**src/rtl/fifo_pkg.sv**
```systemverilog
// Shared types and helpers for the parameterised synchronous FIFO.
// Holds the read-mode enum and the pointer/count width function.
package fifo_pkg;

    typedef enum logic {
        FIFO_STD  = 1'b0,
        FIFO_FWFT = 1'b1
    } fifo_mode_e;

    // Pointer and count width: one extra bit over the address width.
    // The extra bit is the wrap bit, and it also lets count reach DEPTH.
    function automatic int fifo_cnt_w(input int depth);
        return $clog2(depth) + 1;
    endfunction

endpackage

```
**src/rtl/fifo_mem.sv**
```systemverilog
// DEPTH x DATA_WIDTH register array: synchronous write, async read.
// Ports: clk, we_i, waddr_i, wdata_i, raddr_i, rdata_o. Not reset.
module fifo_mem #(
    parameter int DATA_WIDTH = 8,
    parameter int DEPTH      = 16
) (
    input  logic                     clk,
    input  logic                     we_i,
    input  logic [$clog2(DEPTH)-1:0] waddr_i,
    input  logic [DATA_WIDTH-1:0]    wdata_i,
    input  logic [$clog2(DEPTH)-1:0] raddr_i,
    output logic [DATA_WIDTH-1:0]    rdata_o
);

    logic [DATA_WIDTH-1:0] mem_q [DEPTH];

    always_ff @(posedge clk) begin
        if (we_i) begin
            mem_q[waddr_i] <= wdata_i;
        end
    end

    assign rdata_o = mem_q[raddr_i];

endmodule

```
**src/rtl/param_sync_fifo.sv**
```systemverilog
// Synchronous FIFO with registered or first-word-fall-through read.
// Ports: clk/rst_n, wr_en/wr_data, rd_en, flush, clr_err, af/ae levels;
// rd_data/rd_valid, full/empty, almost flags, count, sticky errors.
module param_sync_fifo
    import fifo_pkg::*;
#(
    parameter int DATA_WIDTH = 8,
    parameter int DEPTH      = 16,
    parameter int FWFT       = 0
) (
    input  logic                         clk,
    input  logic                         rst_n,
    input  logic                         wr_en,
    input  logic [DATA_WIDTH-1:0]        wr_data,
    input  logic                         rd_en,
    input  logic                         flush,
    input  logic                         clr_err,
    input  logic [fifo_cnt_w(DEPTH)-1:0] af_level,
    input  logic [fifo_cnt_w(DEPTH)-1:0] ae_level,
    output logic [DATA_WIDTH-1:0]        rd_data,
    output logic                         rd_valid,
    output logic                         full,
    output logic                         empty,
    output logic                         almost_full,
    output logic                         almost_empty,
    output logic [fifo_cnt_w(DEPTH)-1:0] count,
    output logic                         overflow,
    output logic                         underflow
);

    localparam int AW = $clog2(DEPTH);
    localparam int CW = fifo_cnt_w(DEPTH);
    localparam fifo_mode_e MODE = (FWFT != 0) ? FIFO_FWFT : FIFO_STD;
    localparam logic [CW-1:0] ONE = CW'(1);

    logic [CW-1:0] wr_ptr_q, wr_ptr_d;
    logic [CW-1:0] rd_ptr_q, rd_ptr_d;
    logic [CW-1:0] count_q, count_d;
    logic          ovf_q, ovf_d;
    logic          udf_q, udf_d;

    logic                  empty_w;
    logic                  full_w;
    logic                  rd_acc;
    logic                  wr_acc;
    logic                  mem_we;
    logic [DATA_WIDTH-1:0] head;

    assign empty_w = (wr_ptr_q == rd_ptr_q);
    assign full_w  = (wr_ptr_q[AW-1:0] == rd_ptr_q[AW-1:0]) &&
                     (wr_ptr_q[AW] != rd_ptr_q[AW]);

    assign rd_acc = rd_en && !empty_w;
    // A full FIFO still takes a write when a pop frees a slot this cycle.
    assign wr_acc = wr_en && (!full_w || rd_acc);
    assign mem_we = wr_acc && !flush;

    fifo_mem #(
        .DATA_WIDTH(DATA_WIDTH),
        .DEPTH     (DEPTH)
    ) u_mem (
        .clk    (clk),
        .we_i   (mem_we),
        .waddr_i(wr_ptr_q[AW-1:0]),
        .wdata_i(wr_data),
        .raddr_i(rd_ptr_q[AW-1:0]),
        .rdata_o(head)
    );

    always_comb begin
        wr_ptr_d = wr_ptr_q;
        rd_ptr_d = rd_ptr_q;
        count_d  = count_q;
        if (flush) begin
            wr_ptr_d = '0;
            rd_ptr_d = '0;
            count_d  = '0;
        end else begin
            if (wr_acc) wr_ptr_d = wr_ptr_q + ONE;
            if (rd_acc) rd_ptr_d = rd_ptr_q + ONE;
            case ({wr_acc, rd_acc})
                2'b10:   count_d = count_q + ONE;
                2'b01:   count_d = count_q - ONE;
                default: count_d = count_q;
            endcase
        end
    end

    // Error flags are independent of flush; clr_err beats a new set.
    always_comb begin
        ovf_d = ovf_q | (wr_en & ~wr_acc);
        udf_d = udf_q | (rd_en & empty_w);
        if (clr_err) begin
            ovf_d = 1'b0;
            udf_d = 1'b0;
        end
    end

    always_ff @(posedge clk or negedge rst_n) begin
        if (!rst_n) begin
            wr_ptr_q <= '0;
            rd_ptr_q <= '0;
            count_q  <= '0;
            ovf_q    <= 1'b0;
            udf_q    <= 1'b0;
        end else begin
            wr_ptr_q <= wr_ptr_d;
            rd_ptr_q <= rd_ptr_d;
            count_q  <= count_d;
            ovf_q    <= ovf_d;
            udf_q    <= udf_d;
        end
    end

    generate
        if (MODE == FIFO_STD) begin : g_std
            logic [DATA_WIDTH-1:0] rdata_q, rdata_d;
            logic                  rvalid_q, rvalid_d;

            always_comb begin
                rvalid_d = rd_acc && !flush;
                rdata_d  = rvalid_d ? head : rdata_q;
            end

            always_ff @(posedge clk or negedge rst_n) begin
                if (!rst_n) begin
                    rdata_q  <= '0;
                    rvalid_q <= 1'b0;
                end else begin
                    rdata_q  <= rdata_d;
                    rvalid_q <= rvalid_d;
                end
            end

            assign rd_data  = rdata_q;
            assign rd_valid = rvalid_q;
        end else begin : g_fwft
            assign rd_data  = head;
            assign rd_valid = !empty_w;
        end
    endgenerate

    assign full         = full_w;
    assign empty        = empty_w;
    assign count        = count_q;
    assign almost_full  = (count_q >= af_level);
    assign almost_empty = (count_q <= ae_level);
    assign overflow     = ovf_q;
    assign underflow    = udf_q;

endmodule
```
**config.mk**
```make
export PLATFORM = asap7
export DESIGN_NAME = param_sync_fifo
export DESIGN_NICKNAME = d
export VERILOG_FILES = /design/src/rtl/fifo_pkg.sv /design/src/rtl/fifo_mem.sv /design/src/rtl/param_sync_fifo.sv
export SDC_FILE = /design/constraint.sdc
export NUM_CORES = 1
export LEC_CHECK = 0
export ABC_AREA = 1
export BUFFER_PORTS_ARGS = -buffer_cell BUFx2_ASAP7_75t_R
export CORE_ASPECT_RATIO = 2
export CORE_UTILIZATION = 50
export CORNER = BC
export DETAILED_ROUTE_END_ITERATION = 7
export PLACE_DENSITY = 0.74
export SLEW_MARGIN = 10
export SYNTH_ARGS = -nofsm -noshare
export SYNTH_HDL_FRONTEND = slang
export SYNTH_SLANG_ARGS = --single-unit
```
**constraint.sdc**
```tcl
# times in ps, capacitances in fF
create_clock -name clk -period 320 [get_ports clk]
set_input_delay 48 -clock clk [delete_from_list [all_inputs] [get_ports clk]]
set_output_delay 48 -clock clk [all_outputs]
set_load 1 [all_outputs]
```
==> reports/qor.yml, run 1 <==
coreArea_um2: 264
crit_arrival_ps: 330
setup_tns_ps: 0
grt_overflow: 0
worstMarginPinSlew_ps: 123
stdcell_area_um2: 148
root_buffer: "BUFx8"
track_usage_pct: 10.1
required_ps: 361
final_core_util_pct: 56.2
path_delay_family: "simple AND/OR/NAND/NOR gates"
ys_seq_area_share_pct: 35.4
grt_pass1_vias: 7974
p_int_mw: 1.66
slowest_stage: "DFFASRHQNx1"
finalHoldViolations: 0
finalWirelength_um: 2740
pwr-share-clk_pct: 40.5
die_width_um: 13.5
period_needed_ps: 289
place_area_um2: 141
power_density_nw_per_um2: 15800
fin_skew_ps: 6.68
drv_cap: 0
syn_inst: 1035
grt_start_max_net_pins: 50
first_pass_iters: 4
path_buf_inv: 3
nets: 1120
cp-end-kind: "flip-flop"
yosysWarnings: 1
outcome: "finished, final reports clean"
dieArea_um2: 340
fin_total_pwr_mw: 2.35
place_ws_ps: 36.2
h-tree-depth: 4
diodes: 0
switching_share_pct: 29.1
finalNonFillerCells: 1277
cts.path.max_buffers: 2
rsz0062_at_grt: "false"
viasPerCell: 6.63
cts_setup_buffers: 0
io_pins: 44
mostFrequentLayoutCell: "NAND2x1"
fillCellCount: 1308
startpoint_type: "flip-flop"
p_leak_nw: 93.4
cts_sinks: 154
layout_common_cells: "227 x NAND2x1, 168 x INVx1, 128 x DFFHQNx1"
max_stage_delay_ps: 49
hold_path_class: "input port to flip-flop"
timing.final.crit_share_pct: 90.3
synth.top_cells.by_area: "DFFHQNx1 28%, NAND2x1 15%, NAND3x1 15%"
fmax_mhz: 3460
path_clk_slew_ps: 10
num_vias: 8465
maxSlewViolCount: 0
timing.slew.headroom_pct: 61.5
clock_latency_ps: 61
synth-seq-cells: 154
wl_per_cell_um: 2.15
start_util_pct: 50.5
post-place-cells: 1244
setup_ws_ps: 31.1
setup_viol_count_final: 0
drive_gt1_share_pct: 18.2
antenna_left: 0
regArea_um2: 47.2
syn_area_um2: 133
drtIter0Drc: 176
grt_first_pass_wirelength_um: 4210
cts_tree: "done"
numPortBuffers: 43
comb_power_share_pct: 22.2
hold_slack_ps: 3.03
std_cell_rows: 85
post-route-drc-count: 0
cts_buffers: 17
syn_to_final_growth_pct: 11.2
pwr-share-seq_pct: 37.4
ys_types: 37
switching_power_mw: 0.685
worstSetupPathType: "flip-flop to flip-flop"
crit_chain: "XOR2x1 -> NOR2x1 -> NAND2x2 -> OAI21x1 -> NOR2x1 -> INVx1 -> FAx1 -> INVx1 -> AND3x1 -> INVx1 -> NOR3x1 -> OAI21x1 -> NAND2x1 -> OAI21x1"
yosys.area.top_type: "DFFHQNx1"
syn_area_per_cell_um2: 0.129
vdd_drop_max_v: 0.00630
place.gp.congestion: 0.576
netlist.area_leader.share_pct: 28.0
multi_input_area_um2: 72.9
die_h_um: 25.1
dp_hpwl_um: 2010
crit_fanout: 4
==> path summary, 6_finish.rpt <==
check	from	endpoint	slack (ps)	cells after the start
max	rd_ptr_q[0]$_DFFE_PN0P_	count[4]$_DFFE_PN0P_	31	14
min	clr_err	overflow$_DFF_PN0_	3	3
max reg2reg	rd_ptr_q[0]$_DFFE_PN0P_	count[4]$_DFFE_PN0P_	31	14
min reg2reg	u_mem.mem_q[3][5]$_DFFE_PP_	u_mem.mem_q[3][5]$_DFFE_PP_	35	1
max in group asynchronous	rst_n	rd_ptr_q[1]$_DFFE_PN0P_	281	2
min in group asynchronous	rst_n	rd_data[5]$_DFFE_PN0P_	12	2
==> final cells by class <==
cell class / instances / area share (%)
flip-flops and latches: 154 / 31.8
clock buffers: 24 / 4.56
clock inverters: 8 / 0.433
inverters: 167 / 4.93
well taps: 170 / 3.34
repair buffers: 85 / 4.97
tie cells: 26 / 0.767
multi-input cells: 643 / 49.2
==> metal layers <==
layer / routed length (µm) / GRT usage, % / vias up
M4: 152 / 1.95 / 29
M2: 869 / 18.4 / 4763
M1: - / - / 3375
M6: 0 / 0 / 0
M3: 1670 / 25.2 / 298
M5: 54 / 2.41 / 0
M7: 0 / 0 / -
==> repair_timing <==
item | 4_1_cts | 5_1_grt
hold endpoints to repair | 0 | 3
hold buffers | 0 | 1
resized for setup | 0 | 0
==> power groups by stage <==
| stage | Combinational [mW] | Sequential [mW] | Clock, mW |
|---|---|---|---|
| 6_report | 0.521 | 0.878 | 0.951 |
| 5_1_grt | 0.543 | 0.881 | 0.980 |
| 4_1_cts | 0.521 | 0.879 | 0.957 |
| 3_5_place_dp | 0.520 | 0.898 | 0 |
| 3_3_place_gp | 0.516 | 0.898 | 0 |
| 2_1_floorplan | 0.432 | 0.889 | 0 |
==> logic make-up (layout without fill, tap and decap cells) <==
logic type | count (synthesis) | in the layout | share of synthesized area, %
xor gates and xnor gates | 14 | 14 | 1.73
and+or+nand+nor | 420 | 420 | 35.2
buffers and inverters | 237 | 284 | 9.90
AOI/OAI and AO/OA | 204 | 204 | 17.2
adders and majority gates | 5 | 5 | 0.601
DFF | 154 | 154 | 35.4
other | 1 | 26 | 0.0328
==> cells in the mapped netlist <==
master and count:
AO22x1 6, DFFHQNx1 128, BUFx4f 1, AND4x1 2, NOR2x1 29, OAI22x1 1, NAND3x1 123, TIEHIx1 1
BUFx3 5, AOI21x1 18, MAJx2 3, AND3x1 8, AO32x1 1, AOI22x1 6, OR4x1 1, AO221x1 14
AND2x2 9, AO21x1 66, BUFx4 1, XOR2x1 4, DFFASRHQNx1 26, FAx1 2, BUFx6f 9, NOR3x1 2
INVx1 167, XNOR2x2 5, OA211x2 3, OA22x2 1, OA21x2 40, OR2x2 1, BUFx2 54, NAND2x2 14
AOI221x1 10, OAI21x1 38, XOR2x2 5, NAND2x1 227, NOR2x2 4
==> flip-flops by register name (all words and copies together) (netlist names) <==
name         cells
count            5
wr_ptr_q         5
rd_ptr_q         5
rd_valid         1
overflow         1
rd_data          8
underflow        1
u_mem.mem_q    128
==> worst min-delay path, stage by stage <==
cell and delay (ps):
BUFx2 10, INVx1 6, OA21x2 12
No activity file was read; power rests on OpenSTA's default activity.
==> run 2: changes to the inputs <==
CORE_ASPECT_RATIO = 1.4   (was 2)
GPL_TIMING_DRIVEN = 0   (was unset)
==> run 2 against run 1 <==
- die area is 0.89% lower
- clock skew decreased by 2.2 ps
- count of clock-buffer cells in the layout grew 2
- first-iteration DRC count fell by 6.8%
- wire length up 4.3%
- total power shrank 11%
- flip-flop and latch count is the same
- largest power group is now sequential cells
- critical endpoint is now count[3]$_DFFE_PN0P_
- register-to-register slack worse by 14 ps
- worst hold slack improved by 3.8 ps
- non-clock buffer count rose by 25
- cell count is 0.23% lower
- sequential share of layout area increased by 0.35 points
==> reports/qor.yml, run 2 (synthesis gave the netlist of run 1 again) <==
outcome: "finished, final reports clean"
p_leak_nw: 91.6
finalNonFillerCells: 1274
period_needed_ps: 303
viasPerCell: 6.87
timing.final.crit_share_pct: 94.6
grt_start_max_net_pins: 27
finalHoldViolations: 0
mostFrequentLayoutCell: "NAND2x1"
coreArea_um2: 264
required_ps: 367
numPortBuffers: 33
pwr-share-clk_pct: 32.6
syn_to_final_growth_pct: 9.98
drtIter0Drc: 164
timing.slew.headroom_pct: 63.2
drv_cap: 0
place.gp.congestion: 0.561
crit_arrival_ps: 350
fin_skew_ps: 4.52
fin_total_pwr_mw: 2.09
crit_fanout: 5
rsz0062_at_grt: "false"
cts_tree: "done"
cts_buffers: 17
nets: 1145
slowest_stage: "DFFASRHQNx1"
r2r-start: "rd_ptr_q[2]$_DFFE_PN0P_"
switching_power_mw: 0.640
dieArea_um2: 337
p_int_mw: 1.45
setup_viol_count_final: 0
startpoint_type: "flip-flop"
worstMarginPinSlew_ps: 118
post-place-cells: 1235
cts_sinks: 154
vdd_drop_max_v: 0.00461
track_usage_pct: 10.5
hold_path_class: "input port to asynchronous set/reset pin"
wl_per_cell_um: 2.24
largest_register_ffs: 128
max_stage_delay_ps: 57
dp_hpwl_um: 2130
start_util_pct: 50.5
pwr-share-seq_pct: 41.7
regMostFlops: "u_mem.mem_q"
grt_first_pass_wirelength_um: 4350
die_width_um: 15.8
maxSlewViolCount: 0
crit_chain: "XOR2x1 -> NOR2x1 -> NAND2x2 -> OAI21x1 -> NOR2x2 -> INVx1 -> FAx1 -> FAx1 -> XNOR2x2 -> XOR2x2 -> OAI21x1"
finalWirelength_um: 2860
antenna_left: 0
io_pins: 44
fmax_mhz: 3300
path_buf_inv: 1
comb_power_share_pct: 25.7
num_vias: 8752
clock_latency_ps: 64
r2r_cells: 11
switching_share_pct: 30.6
h-tree-depth: 4
cts.path.max_buffers: 2
worstSetupPathType: "flip-flop to flip-flop"
std_cell_rows: 71
regToRegSetupSlack_ps: 17
setup_tns_ps: 0
root_buffer: "BUFx4"
first_pass_iters: 4
grt_overflow: 0
r2r_end: "count[3]$_DFFE_PN0P_"
diodes: 0
drive_gt1_share_pct: 20.1
grt_pass1_vias: 7983
die_h_um: 21.3
layout_common_cells: "227 x NAND2x1, 167 x INVx1, 128 x DFFHQNx1"
post-route-drc-count: 0
final_core_util_pct: 55.6
power_density_nw_per_um2: 14300
cp-end-kind: "flip-flop"
path_clk_slew_ps: 13
path_delay_family: "XOR/XNOR gates"
hold_slack_ps: 6.80
[run 2: changes by cell type in the layout (fill, tap and decap cells not counted), sizes merged]
cell | previous run | this run
INV | 175 | 173
BUF | 109 | 136
[run 2: worst max-delay path by stage]
stage	startpoint	to	slack, ps	cells after the start
after floorplan	rd_ptr_q[0]$_DFFE_PN0P_	count[3]$_DFFE_PN0P_	23	11
after global placement	rd_ptr_q[0]$_DFFE_PN0P_	count[3]$_DFFE_PN0P_	-2	11
after detailed placement	rd_ptr_q[0]$_DFFE_PN0P_	count[3]$_DFFE_PN0P_	-4	11
after CTS	wr_ptr_q[2]$_DFFE_PN0P_	count[3]$_DFFE_PN0P_	6	12
after global routing	wr_ptr_q[3]$_DFFE_PN0P_	count[3]$_DFFE_PN0P_	9	12
final	rd_ptr_q[2]$_DFFE_PN0P_	count[3]$_DFFE_PN0P_	17	11
[run 2: cell type report]
class,count,area (µm²)
Buffer,70,5.90
Fill cell,1378,117
Inverter,167,7.30
Clock buffer,26,4.61
Multi-Input combinational cell,643,73.0
Tap cell,142,4.14
Timing Repair Buffer,40,2.99
Sequential cell,154,47.2
Tie cell,26,1.14
Clock inverter,6,0.423
[run 2: timing repair]
action                                  4_1_cts  5_1_grt
cloned                                        0        0
hold endpoints to repair                     27        0
resized for setup                             1        0
hold buffers                                  2        0
pin swaps                                     0        1
setup buffers                                 1        4
endpoints found under the setup margin        2        2
[run 2: power by group through the flow]
stage	registers, mW	clock network (mW)	logic (mW)
after global placement	0.894	0	0.522
after global routing	0.876	0.705	0.560
after CTS	0.873	0.684	0.530
after detailed placement	0.895	0	0.525
after floorplan	0.889	0	0.432
final	0.872	0.682	0.537
[run 2: per-stage QoR]
step | cell area [µm²] | setup slack [ps]
6_report | 147 | 17.1
5_1_grt | 147 | 8.72
4_1_cts | 146 | 5.61
3_5_place_dp | 141 | -4.04
3_3_place_gp | 141 | -1.90
2_1_floorplan | 134 | 23.3
[run 2: routing by layer]
layer  share of wire [%]  global-route usage, %  up-vias  routed length (µm)
M7                     0                      0        -                   0
M1                     -                      -     3423                   -
M6                     0                      0        0                   0
M2                    35                   22.1     4897                1010
M3                    56                   24.2      395                1600
M4                   7.5                   2.09       37                 214
M5                   1.3                   1.97        0                  36
==> run 3: changes to the inputs <==
CORE_ASPECT_RATIO = 1.5   (was 1.4)
SKIP_LAST_GASP = 1   (was unset)
clock period = 360 ps   (was 320 ps; I/O delays follow)
==> run 3 against run 2 <==
- wire length grew 0.91%
- sequential share of layout area decreased by 0.089 points
- worst hold slack worse by 0.42 ps
- non-clock buffer count is 6 lower
- flip-flop and latch count unchanged
- register-to-register slack improved by 11 ps
- total power decreased by 7.0%
- via count fell by 1.5%
- sequential power down 11%
- highest routed layer unchanged
==> reports/qor.yml, run 3 (synthesis gave the netlist of run 1 again) <==
cts.path.max_buffers: 2
finalHoldViolations: 0
max_stage_delay_ps: 62
dieArea_um2: 337
drtIter0Drc: 190
stdcell_area_um2: 147
grt_start_max_net_pins: 27
setup_tns_ps: 0
post-route-drc-count: 0
start_util_pct: 50.9
mostFrequentLayoutCell: "NAND2x1"
setup_viol_count_final: 0
maxSlewViolCount: 0
dp_hpwl_um: 2180
worstSetupPathType: "flip-flop to flip-flop"
track_usage_pct: 10.8
hold_path_class: "input port to flip-flop"
die_h_um: 22.0
first_pass_iters: 4
place_area_um2: 141
drv_cap: 0
timing.slew.headroom_pct: 62.5
wl_per_cell_um: 2.27
period_needed_ps: 332
r2r-start: "rd_ptr_q[0]$_DFFE_PN0P_"
antenna_left: 0
numPortBuffers: 33
p_leak_nw: 92.0
cts_tree: "done"
grt_first_pass_wirelength_um: 4400
fin_skew_ps: 4.78
layout_common_cells: "227 x NAND2x1, 167 x INVx1, 128 x DFFHQNx1"
regArea_um2: 47.2
outcome: "finished, final reports clean"
startpoint_type: "flip-flop"
wl_m2_um: 1010
cts_setup_buffers: 0
min-delay-start: "clr_err"
fillCellCount: 1388
die_width_um: 15.3
worstMarginPinSlew_ps: 120
finalWirelength_um: 2890
final_core_util_pct: 56.2
grt_pass1_vias: 7966
syn_to_final_growth_pct: 10.3
vdd_drop_max_v: 0.00414
post-place-cells: 1239
io_pins: 44
multi_input_area_um2: 72.9
rsz0062_at_grt: "false"
cts_sinks: 154
diodes: 0
num_vias: 8619
slowest_stage: "DFFASRHQNx1"
crit_chain: "XOR2x1 -> NOR2x1 -> NAND2x2 -> OAI21x1 -> NOR2x1 -> INVx1 -> FAx1 -> FAx1 -> XNOR2x2 -> XOR2x2 -> OAI21x1"
clock_latency_ps: 66
cp-end-kind: "flip-flop"
regMostFlops: "u_mem.mem_q"
timing.final.crit_share_pct: 92.1
crit_fanout: 7
wl_m4_um: 208
fmax_mhz: 3010
path_delay_family: "XOR/XNOR gates"
place.gp.congestion: 0.568
h-tree-depth: 4
root_buffer: "BUFx4"
coreArea_um2: 262
power_density_nw_per_um2: 13200
nets: 1139
drive_gt1_share_pct: 19.6
viasPerCell: 6.78
path_buf_inv: 1
grt_overflow: 0
path_clk_slew_ps: 12
cts_buffers: 17
crit_arrival_ps: 380
largest_register_ffs: 128
finalNonFillerCells: 1272
startpoint: "rd_ptr_q[0]$_DFFE_PN0P_"
std_cell_rows: 73
routed-wl-m3_um: 1610
required_ps: 409
## run 3: power breakdown
| part | switching, mW | total (mW) | internal (mW) |
|---|---|---|---|
| combinational | 0.268 | 0.471 | 0.203 |
| clock | 0.268 | 0.697 | 0.429 |
| sequential | 0.0451 | 0.776 | 0.731 |
## run 3: per-stage QoR
step	setup slack (ps)	power (mW)	hold WS [ps]
after detailed placement	34.2	1.27	35.0
after CTS	30.7	1.95	0.0225
after global placement	35.1	1.26	34.5
after floorplan	63.3	1.17	33.9
after global routing	22.7	1.99	3.39
final	28.3	1.94	6.38
## run 3: worst paths after layout
kind | endpoint | slack, ps | cells past startpoint
setup / recovery | count[3]$_DFFE_PN0P_ | 28 | 11
hold / removal | overflow$_DFF_PN0_ | 6 | 3
setup reg to reg | count[3]$_DFFE_PN0P_ | 28 | 11
hold reg to reg | u_mem.mem_q[7][1]$_DFFE_PP_ | 35 | 1
max in group asynchronous | rd_ptr_q[4]$_DFFE_PN0P_ | 323 | 2
min in group asynchronous | count[0]$_DFFE_PN0P_ | 12 | 2
## run 3: layout make-up
| cell class | instances | area share (%) |
|---|---|---|
| Buffer | 70 | 4.01 |
| Clock buffer | 26 | 3.64 |
| Clock inverter | 6 | 0.367 |
| Inverter | 167 | 4.97 |
| Multi-Input combinational cell | 643 | 49.6 |
| Sequential cell | 154 | 32.1 |
| Tap cell | 146 | 2.89 |
| Tie cell | 26 | 0.773 |
| Timing Repair Buffer | 34 | 1.68 |
## run 3: layer usage
metal  global-route usage (%)  vias to the layer above  part of all wire, %
M3                       24.4                      370                   56
M7                          0                        -                    0
M4                       2.50                       36                  7.2
M5                       2.72                        0                  2.2
M6                          0                        0                    0
M1                          -                     3412                    -
M2                       22.4                     4801                   35
## run 3: what timing repair did
action,CTS,global route
hold buffers,0,1
gates resized for setup,0,0
endpoints found under the hold margin,0,6
## run 3: worst min-delay path: stages
cell,delay (ps)
BUFx2,10
INVx1,6
OA21x2,12
